$ cat src/rtl/audio_fx_fsm.sv
`default_nettype none
// ============================================================================
// Module   : audio_fx_fsm
// Brief    : Stereo audio effects engine. Captures one sample per slowclock
//            rise and applies the effect chosen by the latched select word.
// Revision : 1.0  initial release
// ============================================================================
module audio_fx_fsm #(
    parameter int W            = 16,
    parameter int CRUSH_BITS   = 6,
    parameter int CRUSH_FACTOR = 4,
    parameter int COMP_THRESH  = 8192,
    parameter int COMP_SHIFT   = 2
) (
    input  logic         clock,
    input  logic         reset,
    input  logic         slowclock,
    input  logic         comclock,
    input  logic [3:0]   sel,
    input  logic [W-1:0] leftin,
    input  logic [W-1:0] rightin,
    output logic [W-1:0] leftout,
    output logic [W-1:0] rightout
);

    localparam int                 c_DEC_W      = (CRUSH_FACTOR > 1) ? $clog2(CRUSH_FACTOR) : 1;
    localparam logic [c_DEC_W-1:0] c_DEC_LAST   = c_DEC_W'(CRUSH_FACTOR - 1);
    localparam logic [W-1:0]       c_CRUSH_MASK = {{CRUSH_BITS{1'b1}}, {(W-CRUSH_BITS){1'b0}}};
    localparam logic [W-1:0]       c_RES8_MASK  = {{8{1'b1}}, {(W-8){1'b0}}};
    localparam logic [W-1:0]       c_THRESH     = W'(COMP_THRESH);
    localparam logic [W-1:0]       c_MAG_MAX    = {1'b0, {(W-1){1'b1}}};
    localparam logic [W-1:0]       c_MAG_MIN    = {1'b1, {(W-1){1'b0}}};
    localparam logic [3:0]         c_SEL_CRUSH  = 4'b0001;
    localparam logic [3:0]         c_SEL_MONO   = 4'b0010;
    localparam logic [3:0]         c_SEL_RES8   = 4'b0100;
    localparam logic [3:0]         c_SEL_COMP   = 4'b1000;

    typedef enum logic [1:0] {
        S_IDLE    = 2'd0,
        S_CAPTURE = 2'd1,
        S_APPLY   = 2'd2
    } state_t;

    state_t             r_state;
    logic               r_slow_d;
    logic               r_com_d;
    logic [3:0]         r_sel;
    logic [3:0]         r_sel_cap;
    logic [c_DEC_W-1:0] r_dec;
    logic               r_crush_ok;
    logic [W-1:0]       r_in_l;
    logic [W-1:0]       r_in_r;
    logic [W-1:0]       r_res_l;
    logic [W-1:0]       r_res_r;
    logic               r_res_upd;

    logic               w_slow_rise;
    logic               w_com_rise;
    logic [3:0]         w_sel_now;
    logic [W-1:0]       w_mono;
    logic [W-1:0]       w_eff_l;
    logic [W-1:0]       w_eff_r;
    logic               w_eff_upd;

    // floor((a+b)/2) without a W+1-bit sum: halve each operand, add back the shared carry
    function automatic logic [W-1:0] f_mono(input logic [W-1:0] a, input logic [W-1:0] b);
        return {a[W-1], a[W-1:1]} + {b[W-1], b[W-1:1]} + {{(W-1){1'b0}}, a[0] & b[0]};
    endfunction

    function automatic logic [W-1:0] f_compress(input logic [W-1:0] x);
        logic [W-1:0] mag;
        logic [W-1:0] red;
        if (x == c_MAG_MIN)
            mag = c_MAG_MAX;
        else if (x[W-1])
            mag = -x;
        else
            mag = x;
        if (mag > c_THRESH)
            red = c_THRESH + ((mag - c_THRESH) >> COMP_SHIFT);
        else
            red = mag;
        return x[W-1] ? -red : red;
    endfunction

    assign w_slow_rise = slowclock & ~r_slow_d;
    assign w_com_rise  = comclock & ~r_com_d;
    // a select word latched on the capture edge already applies to that sample
    assign w_sel_now   = w_com_rise ? sel : r_sel;
    assign w_mono      = f_mono(r_in_l, r_in_r);

    always_comb begin
        w_eff_l   = r_in_l;
        w_eff_r   = r_in_r;
        w_eff_upd = 1'b1;
        case (r_sel_cap)
            c_SEL_CRUSH: begin
                w_eff_l   = r_in_l & c_CRUSH_MASK;
                w_eff_r   = r_in_r & c_CRUSH_MASK;
                w_eff_upd = r_crush_ok;
            end
            c_SEL_MONO: begin
                w_eff_l = w_mono;
                w_eff_r = w_mono;
            end
            c_SEL_RES8: begin
                w_eff_l = r_in_l & c_RES8_MASK;
                w_eff_r = r_in_r & c_RES8_MASK;
            end
            c_SEL_COMP: begin
                w_eff_l = f_compress(r_in_l);
                w_eff_r = f_compress(r_in_r);
            end
            default: ;
        endcase
    end

    always_ff @(posedge clock or negedge reset) begin
        if (!reset) begin
            r_state    <= S_IDLE;
            r_slow_d   <= 1'b0;
            r_com_d    <= 1'b0;
            r_sel      <= 4'b0000;
            r_sel_cap  <= 4'b0000;
            r_dec      <= '0;
            r_crush_ok <= 1'b0;
            r_in_l     <= '0;
            r_in_r     <= '0;
            r_res_l    <= '0;
            r_res_r    <= '0;
            r_res_upd  <= 1'b0;
            leftout    <= '0;
            rightout   <= '0;
        end else begin
            r_slow_d <= slowclock;
            r_com_d  <= comclock;
            if (w_com_rise)
                r_sel <= sel;
            case (r_state)
                S_IDLE: begin
                    if (w_slow_rise) begin
                        r_in_l     <= leftin;
                        r_in_r     <= rightin;
                        r_sel_cap  <= w_sel_now;
                        r_crush_ok <= (r_dec == '0);
                        r_dec      <= (r_dec == c_DEC_LAST) ? '0 : r_dec + c_DEC_W'(1);
                        r_state    <= S_CAPTURE;
                    end
                end
                S_CAPTURE: begin
                    r_res_l   <= w_eff_l;
                    r_res_r   <= w_eff_r;
                    r_res_upd <= w_eff_upd;
                    r_state   <= S_APPLY;
                end
                S_APPLY: begin
                    if (r_res_upd) begin
                        leftout  <= r_res_l;
                        rightout <= r_res_r;
                    end
                    r_state <= S_IDLE;
                end
                default: r_state <= S_IDLE;
            endcase
        end
    end

endmodule
`default_nettype wire

$ cat config.mk
export PLATFORM = ihp-sg13g2
export DESIGN_NAME = audio_fx_fsm
export DESIGN_NICKNAME = d
export VERILOG_FILES = /design/src/rtl/audio_fx_fsm.sv
export SDC_FILE = /design/constraint.sdc
export NUM_CORES = 1
export LEC_CHECK = 0
export ABC_AREA = 1
export BUFFER_PORTS_ARGS = -buffer_cell sg13g2_buf_2
export CORE_UTILIZATION = 55
export DETAILED_ROUTE_END_ITERATION = 7
export PLACE_DENSITY = 0.77
export SLEW_MARGIN = 0
export SYNTH_ARGS = -nofsm -noshare
export SYNTH_HDL_FRONTEND = slang
export SYNTH_SLANG_ARGS = --single-unit
export TNS_END_PERCENT = 30
$ cat constraint.sdc
create_clock -name clock -period 3.9 [get_ports clock]
set_clock_uncertainty 0.15 [all_clocks]
set_input_delay 0.78 -clock clock [delete_from_list [all_inputs] [get_ports clock]]
set_output_delay 0.78 -clock clock [all_outputs]
set_load 0.02 [all_outputs]
==> results of run 1 <==
-- report_power, final --
group / internal [mW] / switching (mW) / total [mW]
logic: 0.506 / 0.826 / 1.33
clock network: 0.614 / 0.315 / 0.930
registers: 2.05 / 0.150 / 2.20
total: 3.17 / 1.29 / 4.46
-- layout make-up --
type                       count  area [um2]
fill                        1154        8140
inverter                      97         533
timing repair buffer         139        1140
sequential                   112        5490
clock buffer                  17         749
multi-input combinational    634        5880
-- metrics by stage --
step	setup slack, ns	hold WS [ns]	cell area (um2)	instances	utilization [%]
after CTS	0.603	0.133	13800	999	62.9
final	0.565	0.133	13800	999	62.9
after floorplan	1.07	0.111	12300	887	-
after global placement	0.763	0.120	13000	982	59.5
after detailed placement	0.626	0.125	13000	982	59.5
after global routing	0.217	0.150	13800	999	62.9
-- state kept, by name (all words and copies together), names as in the netlist, 2 cells and up --
| name | cells |
|---|---|
| leftout | 16 |
| r_sel | 4 |
| r_in_r | 16 |
| r_res_r | 16 |
| r_res_l | 16 |
| r_sel_cap | 4 |
| rightout | 16 |
| r_dec | 2 |
| r_state | 2 |
| r_in_l | 16 |
-- routing by layer --
metal / GRT usage (%) / part of all wire (%) / up-vias
Metal5: 0 / 0 / -
Metal2: 22.9 / 49 / 2670
Metal1: - / - / 3219
Metal4: 0.331 / 4.9 / 0
Metal3: 15.9 / 46 / 180
-- final timing paths --
path	startpoint	to	slack (ns)
worst max-delay path	r_in_r[2]	r_res_r[12]	0.56
worst min-delay path	r_dec[1]	r_dec[1]	0.13
worst max register to register	r_in_r[2]	r_res_r[12]	0.56
worst min register to register	r_dec[1]	r_dec[1]	0.13
max in group asynchronous	reset	r_in_l[7]	2.20
min in group asynchronous	reset	rightout[14]	0.54
-- synthesized netlist by cell type, types with 3 or more instances --
cell        n  area share (%)
xor2_1     10             1.2
a22oi_1    28             2.5
nand3b_1    7            0.72
dfrbpq_1  112              45
xnor2_1    25             3.0
nor2b_1    15             1.1
nand4_1     9            0.80
buf_1      37             2.2
a21oi_1    93             6.9
nand3_1    25             1.8
o21ai_1    77             5.7
mux2_1     19             2.8
nor3_2      8             1.1
nand2b_1   16             1.2
a21oi_2     3            0.35
a21o_1      6            0.62
nand2_1   152             9.0
nor2_1    109             6.4
nor2_2      6            0.53
inv_1      96             4.3
buf_2       3            0.22
nand2_2    12             1.1
and2_1      5            0.37
-- kinds of logic (layout without fill, tap and decap cells) --
family,count (synthesis),count (layout),share of synthesized area [%]
AO/OA/AOI/OAI,209,209,16.3
AND/OR/NAND/NOR,371,371,24.7
buffers and inverters,141,253,7.38
flip-flops,112,112,44.7
multiplexers,19,19,2.81
XOR/XNOR,35,35,4.14
-- worst reg2reg max path, delay by kind of cell (launching register included) --
family                    cells  stage delay, ns
and+or+nand+nor              12            1.89
buffers and inverters         3            0.46
AOI/OAI and AO/OA             3            0.30
DFF                           1            0.22
xor gates and xnor gates      2            0.21
==> impl_metrics.py, run 1 <==
metrics = {
    "clock_tree": {
        "postCtsSetupBuffers": 0,
        "numCtsBuffers": 17,
        "tritoncts": "done",
        "clk_latency_ns": 0.31,
        "cts_num_sinks": 112,
        "cts_root_buf": "buf_8",
        "htreeDepth": 4,
        "cts.clk_slew.worst_paths_ns": 0.03,
        "clk_path_buf_depth": 2,
        "cts_resized": 0,
        "holdBufCountCts": 0,
    },
    "floorplanning": {
        "num_tap_cells": 0,
        "initial_core_util_pct": 56.0,
        "io_pins": 72,
        "dieArea_um2": 34000,
        "coreArea_um2": 21900,
        "die_h_um": 184,
        "die_w_um": 184,
        "fp-row-count": 39,
    },
    "logic_synthesis": {
        "syn_area_per_cell_um2": 13.8,
        "syn_area_um2": 12300,
        "synth-seq-area-share_pct": 44.7,
        "synthFlopType": "dfrbpq_1",
        "syn_nets": 927,
        "ys_types": 31,
        "synthCells": 887,
        "ys_ff_latch": 112,
        "yosys_warnings": 1,
    },
    "final_layout": {
        "fin_nets": 1041,
        "mostFrequentLayoutCells": "nand2_1, dfrbpq_1, nor2_1",
        "diodes": 0,
        "layout-drive-gt1-share_pct": 12.0,
        "area_delta_synth_final_pct": 12.3,
        "final_common_cell": "nand2_1",
    },
    "worst_setup_path": {
        "critPathMaxStageDelay_ns": 0.25,
        "path_class": "register to register",
        "required_ns": 3.93,
        "worstPathCellList": "inv_1, nand4_1, nor3_2, nand4_1, nor3_2, a21oi_1, xnor2_1, nand3_1, nand2_2, buf_1, buf_1, a21oi_1, nand2_1, nand4_1, nor3_2, nand2_1, nor2b_2, xnor2_1, nand2_1, a21oi_1",
        "crit_slowest_cell": "nand3_1",
        "cp-start-kind": "register",
        "worst-path-buf-inv": 3,
        "crit_path_end_kind": "register",
        "cp_top_family": "simple AND/OR/NAND/NOR gates",
        "crit_fanout": 8,
        "cp.depth": 20,
        "rr_worst_depth": 20,
        "cp.arrival_ns": 3.37,
    },
    "routing": {
        "detail_route.wl_per_cell_um": 23.5,
        "wl_metal2_um": 11400,
        "drc": 0,
        "drt_pass1_iterations": 4,
        "wl_metal4_um": 1150,
        "routed_wl_um": 23500,
        "drt_iter0_drc": 324,
        "num_vias": 6069,
        "metal3WireLength_um": 10900,
        "ant_nets": 0,
        "vias_per_cell": 6.08,
    },
    "status": {
        "failed_checks": "fanout limit",
        "status": "finished with violations",
    },
    "timing": {
        "period_minus_slack_ns": 3.34,
        "rsz0062_at_grt": "no",
        "min_period_over_period_pct": 85.5,
        "setup_tns_ns": 0,
        "drv_fanout": 1,
        "tightest_slew_ns": 0.403,
        "finalSetupViolations": 0,
        "fmax_mhz": 300,
        "report.final.slew_viol_count": 0,
        "slew_headroom_pct": 83.9,
        "finalHoldViolCount": 0,
    },
    "global_routing": {
        "grt_pass1_vias": 5947,
        "grt_first_pass_wirelength_um": 37500,
        "grt_max_degree": 17,
        "antenna_found_initial": 0,
        "grt_overflow_total": 0,
        "grt_usage_pct": 9.61,
    },
    "placed_design": {
        "portBuffers": 71,
        "hpwlAfterDp_um": 19100,
        "place.gp.congestion": 0.525,
    },
    "power_and_ir_drop": {
        "powerDensity_nw_per_um2": 324,
        "p_leak_nw": 589,
        "p_total_mw": 4.46,
        "vdd_drop_max_uv": 4150,
    },
    "min_path": {
        "holdPathStages": 1,
        "hold_class": "register to register",
    },
    "job": {
        "drv_cap": 0,
    },
}
Power figures use the tool's default switching activity.
==> run 2: changes to the inputs <==
==> constraint.sdc (replaced) <==
create_clock -name clock -period 3.9 [get_ports clock]
set_clock_uncertainty 0.15 [all_clocks]
set_input_delay 0.585 -clock clock [delete_from_list [all_inputs] [get_ports clock]]
set_output_delay 0.585 -clock clock [all_outputs]
set_load 0.02 [all_outputs]
==> run 2 against run 1 <==
The flow still finishes with violations (fanout limit); final area decreased by 0.16%; largest power group unchanged; routed wire length hardly changed; largest cell class unchanged; cell count down 0.30%; via count hardly changed; sequential share of layout area is 0.063 points higher; first-iteration DRC count increased by 16%; global-route usage is essentially flat; critical endpoint unchanged; sequential cell count did not move; die area unchanged; worst hold slack improved by 0.0024 ns; critical path depth is the same.
==> impl_metrics.py, run 2 (same netlist as run 1, synthesis figures left out) <==
metrics = {
    "timing": {
        "period_minus_slack_ns": 3.40,
        "tightest_slew_ns": 0.429,
        "report.final.slew_viol_count": 0,
        "finalSetupViolations": 0,
        "fmax_mhz": 294,
        "min_period_over_period_pct": 87.2,
        "rsz0062_at_grt": "no",
        "finalHoldViolCount": 0,
        "worst_slack_ns": 0.498,
        "setup_tns_ns": 0,
        "slew_headroom_pct": 82.9,
        "drv_fanout": 1,
    },
    "placed_design": {
        "place.gp.congestion": 0.532,
        "placed_cells": 979,
        "portBuffers": 71,
        "hpwlAfterDp_um": 19100,
        "dp_slack_ns": 0.613,
    },
    "final_layout": {
        "layout-drive-gt1-share_pct": 12.0,
        "fill_cells": 1174,
        "mostFrequentLayoutCells": "nand2_1, dfrbpq_1, nor2_1",
        "diodes": 0,
        "fin_nets": 1038,
        "area_delta_synth_final_pct": 12.2,
        "final_cells": 996,
        "final_common_cell": "nand2_1",
    },
    "clock_tree": {
        "cts_root_buf": "buf_8",
        "clk_latency_ns": 0.30,
        "htreeDepth": 4,
        "cts_resized": 0,
        "cts_num_sinks": 112,
        "clk_path_buf_depth": 2,
        "numCtsBuffers": 17,
        "holdBufCountCts": 0,
        "cts.clk_slew.worst_paths_ns": 0.03,
        "tritoncts": "done",
        "postCtsSetupBuffers": 0,
    },
    "power_and_ir_drop": {
        "vdd_drop_max_uv": 7140,
        "p_total_mw": 4.46,
        "p_leak_nw": 587,
        "powerDensity_nw_per_um2": 324,
    },
    "min_path": {
        "hold_class": "register to register",
    },
    "floorplanning": {
        "coreArea_um2": 21900,
        "dieArea_um2": 34000,
        "io_pins": 72,
        "num_tap_cells": 0,
        "fp-row-count": 39,
        "initial_core_util_pct": 56.0,
        "die_w_um": 184,
        "die_h_um": 184,
    },
    "routing": {
        "ant_nets": 0,
        "drt_iter0_drc": 375,
        "vias_per_cell": 6.09,
        "drc": 0,
        "routed_wl_um": 23500,
        "detail_route.wl_per_cell_um": 23.5,
        "num_vias": 6068,
        "drt_pass1_iterations": 5,
    },
    "worst_setup_path": {
        "crit_fanout": 8,
        "crit_path_end_kind": "register",
        "cp-start-kind": "register",
        "cp.arrival_ns": 3.43,
        "required_ns": 3.93,
        "path_class": "register to register",
    },
    "job": {
        "drv_cap": 0,
    },
    "global_routing": {
        "grt_usage_pct": 9.62,
        "grt_first_pass_wirelength_um": 37600,
        "grt_overflow_total": 0,
        "grt_pass1_vias": 6019,
        "grt_max_degree": 17,
        "antenna_found_initial": 0,
    },
    "status": {
        "failed_checks": "fanout limit",
        "status": "finished with violations",
    },
}
==> run 2: cell count changes in the layout (fill, tap and decap cells not counted) <==
cell and delta:
buf_1 -3
==> run 2: layout make-up <==
type	count	area [um2]	share of cell area (%)
clock buffer	17	749	5.44
inverter	97	533	3.87
multi-input combinational	634	5880	42.7
sequential	112	5490	39.8
timing repair buffer	136	1120	8.10
==> run 2: final timing paths <==
kind / start / to / slack, ns / depth (start not counted)
max in group asynchronous: reset / r_in_l[15] / 2.35 / 5
worst max register to register: r_in_r[0] / r_res_r[12] / 0.50 / 20
min in group asynchronous: reset / rightout[15] / 0.35 / 1
worst max-delay path: r_in_r[0] / r_res_r[12] / 0.50 / 20
worst min register to register: r_dec[1] / r_dec[1] / 0.14 / 1
worst min-delay path: r_dec[1] / r_dec[1] / 0.14 / 1
==> run 2: where the power goes <==
part | internal (mW) | switching (mW) | total (mW)
logic | 0.505 | 0.819 | 1.32
clock network | 0.614 | 0.312 | 0.927
registers | 2.05 | 0.153 | 2.21
==> run 2: stage by stage <==
step | instance area (um2) | hold slack (ns) | util, %
global placement | 13000 | 0.123 | 59.4
global route | 13800 | 0.135 | 62.8
floorplan | 12300 | 0.111 | -
CTS | 13800 | 0.136 | 62.8
detailed placement | 13000 | 0.125 | 59.4
finish | 13800 | 0.135 | 62.8
==> run 2: routing by layer <==
layer | global-route usage [%] | share of wire, % | up-vias | wire length [um]
Metal5 | 0 | 0.15 | - | 36
Metal2 | 23.0 | 49 | 2696 | 11400
Metal4 | 0.291 | 4.7 | 3 | 1090
Metal1 | - | - | 3211 | -
Metal3 | 15.9 | 47 | 158 | 10900
==> run 2: critical path, stage by stage (launching register included) <==
cell	delay [ns]
dfrbpq_1	0.24
nor2_2	0.10
nand4_1	0.21
nor3_2	0.15
nand4_1	0.23
nor3_2	0.16
a21oi_1	0.11
xnor2_1	0.11
nand3_1	0.25
nand2_2	0.15
buf_1	0.18
buf_1	0.19
a21oi_1	0.14
nand2_1	0.07
nand4_1	0.23
nor3_2	0.19
nand2_1	0.12
nor2b_2	0.08
xnor2_1	0.10
nand2_1	0.06
a21oi_1	0.06
==> run 3: changes to the inputs <==
- CELL_PAD_IN_SITES_DETAIL_PLACEMENT: not set -> 2
- CELL_PAD_IN_SITES_GLOBAL_PLACEMENT: not set -> 2
- CORE_UTILIZATION: 55 -> 38
- PLACE_DENSITY: 0.77 -> not set
- PLACE_DENSITY_LB_ADDON: not set -> 0.1
==> run 3 against run 2 <==
The run still ends with fanout limit unresolved; final area is 0.11% higher; routed wire length is 33% higher; sequential power hardly changed; global-route usage is 0.38 points lower; largest power group unchanged; highest routed layer is now Metal4.
==> impl_metrics.py, run 3 (same netlist as run 1, synthesis figures left out) <==
metrics = {
    "clock_tree": {
        "cts_num_sinks": 112,
        "clk_latency_ns": 0.31,
        "tritoncts": "done",
        "cts_root_buf": "buf_8",
        "cts.clk_slew.worst_paths_ns": 0.03,
        "numCtsBuffers": 17,
        "postCtsSetupBuffers": 0,
        "clk_path_buf_depth": 2,
        "holdBufCountCts": 0,
        "htreeDepth": 4,
        "cts_resized": 0,
    },
    "final_layout": {
        "seq_area_um2": 5490,
        "diodes": 0,
        "fin_nets": 1039,
        "layout-drive-gt1-share_pct": 12.1,
        "final_common_cell": "nand2_1",
        "final_cells": 997,
        "fill_cells": 2155,
        "multiInputGateArea_um2": 5880,
        "mostFrequentLayoutCells": "nand2_1, dfrbpq_1, nor2_1",
        "area_delta_synth_final_pct": 12.3,
    },
    "routing": {
        "drt_iter0_drc": 277,
        "vias_per_cell": 6.21,
        "metal3WireLength_um": 14500,
        "ant_nets": 0,
        "drc": 0,
        "detail_route.wl_per_cell_um": 31.3,
        "routed_wl_um": 31200,
        "wl_metal4_um": 558,
        "drt_pass1_iterations": 5,
        "num_vias": 6196,
        "wl_metal2_um": 16200,
    },
    "floorplanning": {
        "initial_core_util_pct": 38.6,
        "die_w_um": 215,
        "die_h_um": 215,
        "num_tap_cells": 0,
        "coreArea_um2": 31800,
        "dieArea_um2": 46100,
        "fp-row-count": 47,
        "io_pins": 72,
    },
    "worst_setup_path": {
        "worstPathCellList": "inv_1, nand4_1, nor3_2, nand4_1, nor3_2, a21oi_1, xnor2_1, nand3_1, nand2_2, buf_1, buf_1, buf_1, a21oi_1, nand2_1, nand4_1, nor3_2, nand2_1, nor2b_2, xnor2_1, nand2_1, a21oi_1",
        "cp-start-kind": "register",
        "crit_fanout": 8,
        "critPathMaxStageDelay_ns": 0.26,
        "crit_path_end_kind": "register",
        "path_class": "register to register",
        "crit_slowest_cell": "nand4_1",
        "required_ns": 3.93,
        "cp.arrival_ns": 3.68,
    },
    "global_routing": {
        "antenna_found_initial": 0,
        "grt_overflow_total": 0,
        "grt_max_degree": 17,
        "grt_first_pass_wirelength_um": 48000,
        "grt_usage_pct": 9.24,
        "grt_pass1_vias": 6725,
    },
    "timing": {
        "tightest_slew_ns": 0.475,
        "finalSetupViolations": 0,
        "period_minus_slack_ns": 3.65,
        "slew_headroom_pct": 81.1,
        "setup_tns_ns": 0,
        "drv_fanout": 1,
        "worst_slack_ns": 0.249,
        "report.final.slew_viol_count": 0,
        "finalHoldViolCount": 0,
        "fmax_mhz": 274,
        "min_period_over_period_pct": 93.6,
        "rsz0062_at_grt": "yes",
    },
    "placed_design": {
        "placed_cells": 979,
        "dp_slack_ns": 0.334,
        "place.gp.congestion": 0.506,
        "portBuffers": 71,
        "hpwlAfterDp_um": 25800,
    },
    "min_path": {
        "hold_class": "register to register",
    },
    "power_and_ir_drop": {
        "p_leak_nw": 1170,
        "vdd_drop_max_uv": 8780,
        "p_total_mw": 4.58,
        "powerDensity_nw_per_um2": 332,
    },
    "job": {
        "drv_cap": 0,
    },
    "status": {
        "failed_checks": "fanout limit",
        "status": "finished with violations",
    },
}
## run 3: cell count changes in the layout (fill, tap and decap cells not counted), sizes merged
cell,previous run,this run
buf,153,154
## run 3: stage by stage
stage | hold slack, ns | instance area, um2 | utilization [%]
after CTS | 0.141 | 13800 | 43.3
after detailed placement | 0.130 | 13000 | 40.9
final | 0.136 | 13800 | 43.3
after global placement | 0.122 | 13000 | 40.9
after global routing | 0.160 | 13800 | 43.3
after floorplan | 0.111 | 12300 | -
## run 3: layout make-up
type / count / area share, %
clock buffers: 17 / 5.44
inverters: 97 / 3.87
multi-input cells: 634 / 42.7
flip-flops and latches: 112 / 39.8
repair buffers: 137 / 8.20
## run 3: metal layers
layer,vias to the layer above,share of wire [%],track usage (%)
Metal5,-,0,0
Metal4,0,1.8,0.0671
Metal3,54,46,15.4
Metal2,2933,52,22.1
Metal1,3209,-,-
## run 3: final timing paths
kind,startpoint,end,slack (ns),cells past startpoint
worst min register to register,leftout[4],leftout[4],0.14,2
worst min-delay path,leftout[4],leftout[4],0.14,2
min in group asynchronous,reset,r_in_r[5],0.38,1
worst max-delay path,r_in_r[3],r_res_r[12],0.25,21
max in group asynchronous,reset,r_res_l[3],2.27,5
worst max register to register,r_in_r[3],r_res_r[12],0.25,21
## run 3: where the power goes
group          switching [mW]  total [mW]  internal (mW)
clock                   0.332       0.948          0.615
sequential              0.165        2.22           2.05
combinational           0.904        1.41          0.507
## run 3: critical path: cells and delay by family (launching register included)
kind	cells	cell delay [ns]
DFF	1	0.21
AOI/OAI and AO/OA	3	0.32
xor gates and xnor gates	2	0.22
buffers and inverters	4	0.62
and+or+nand+nor	12	2.01
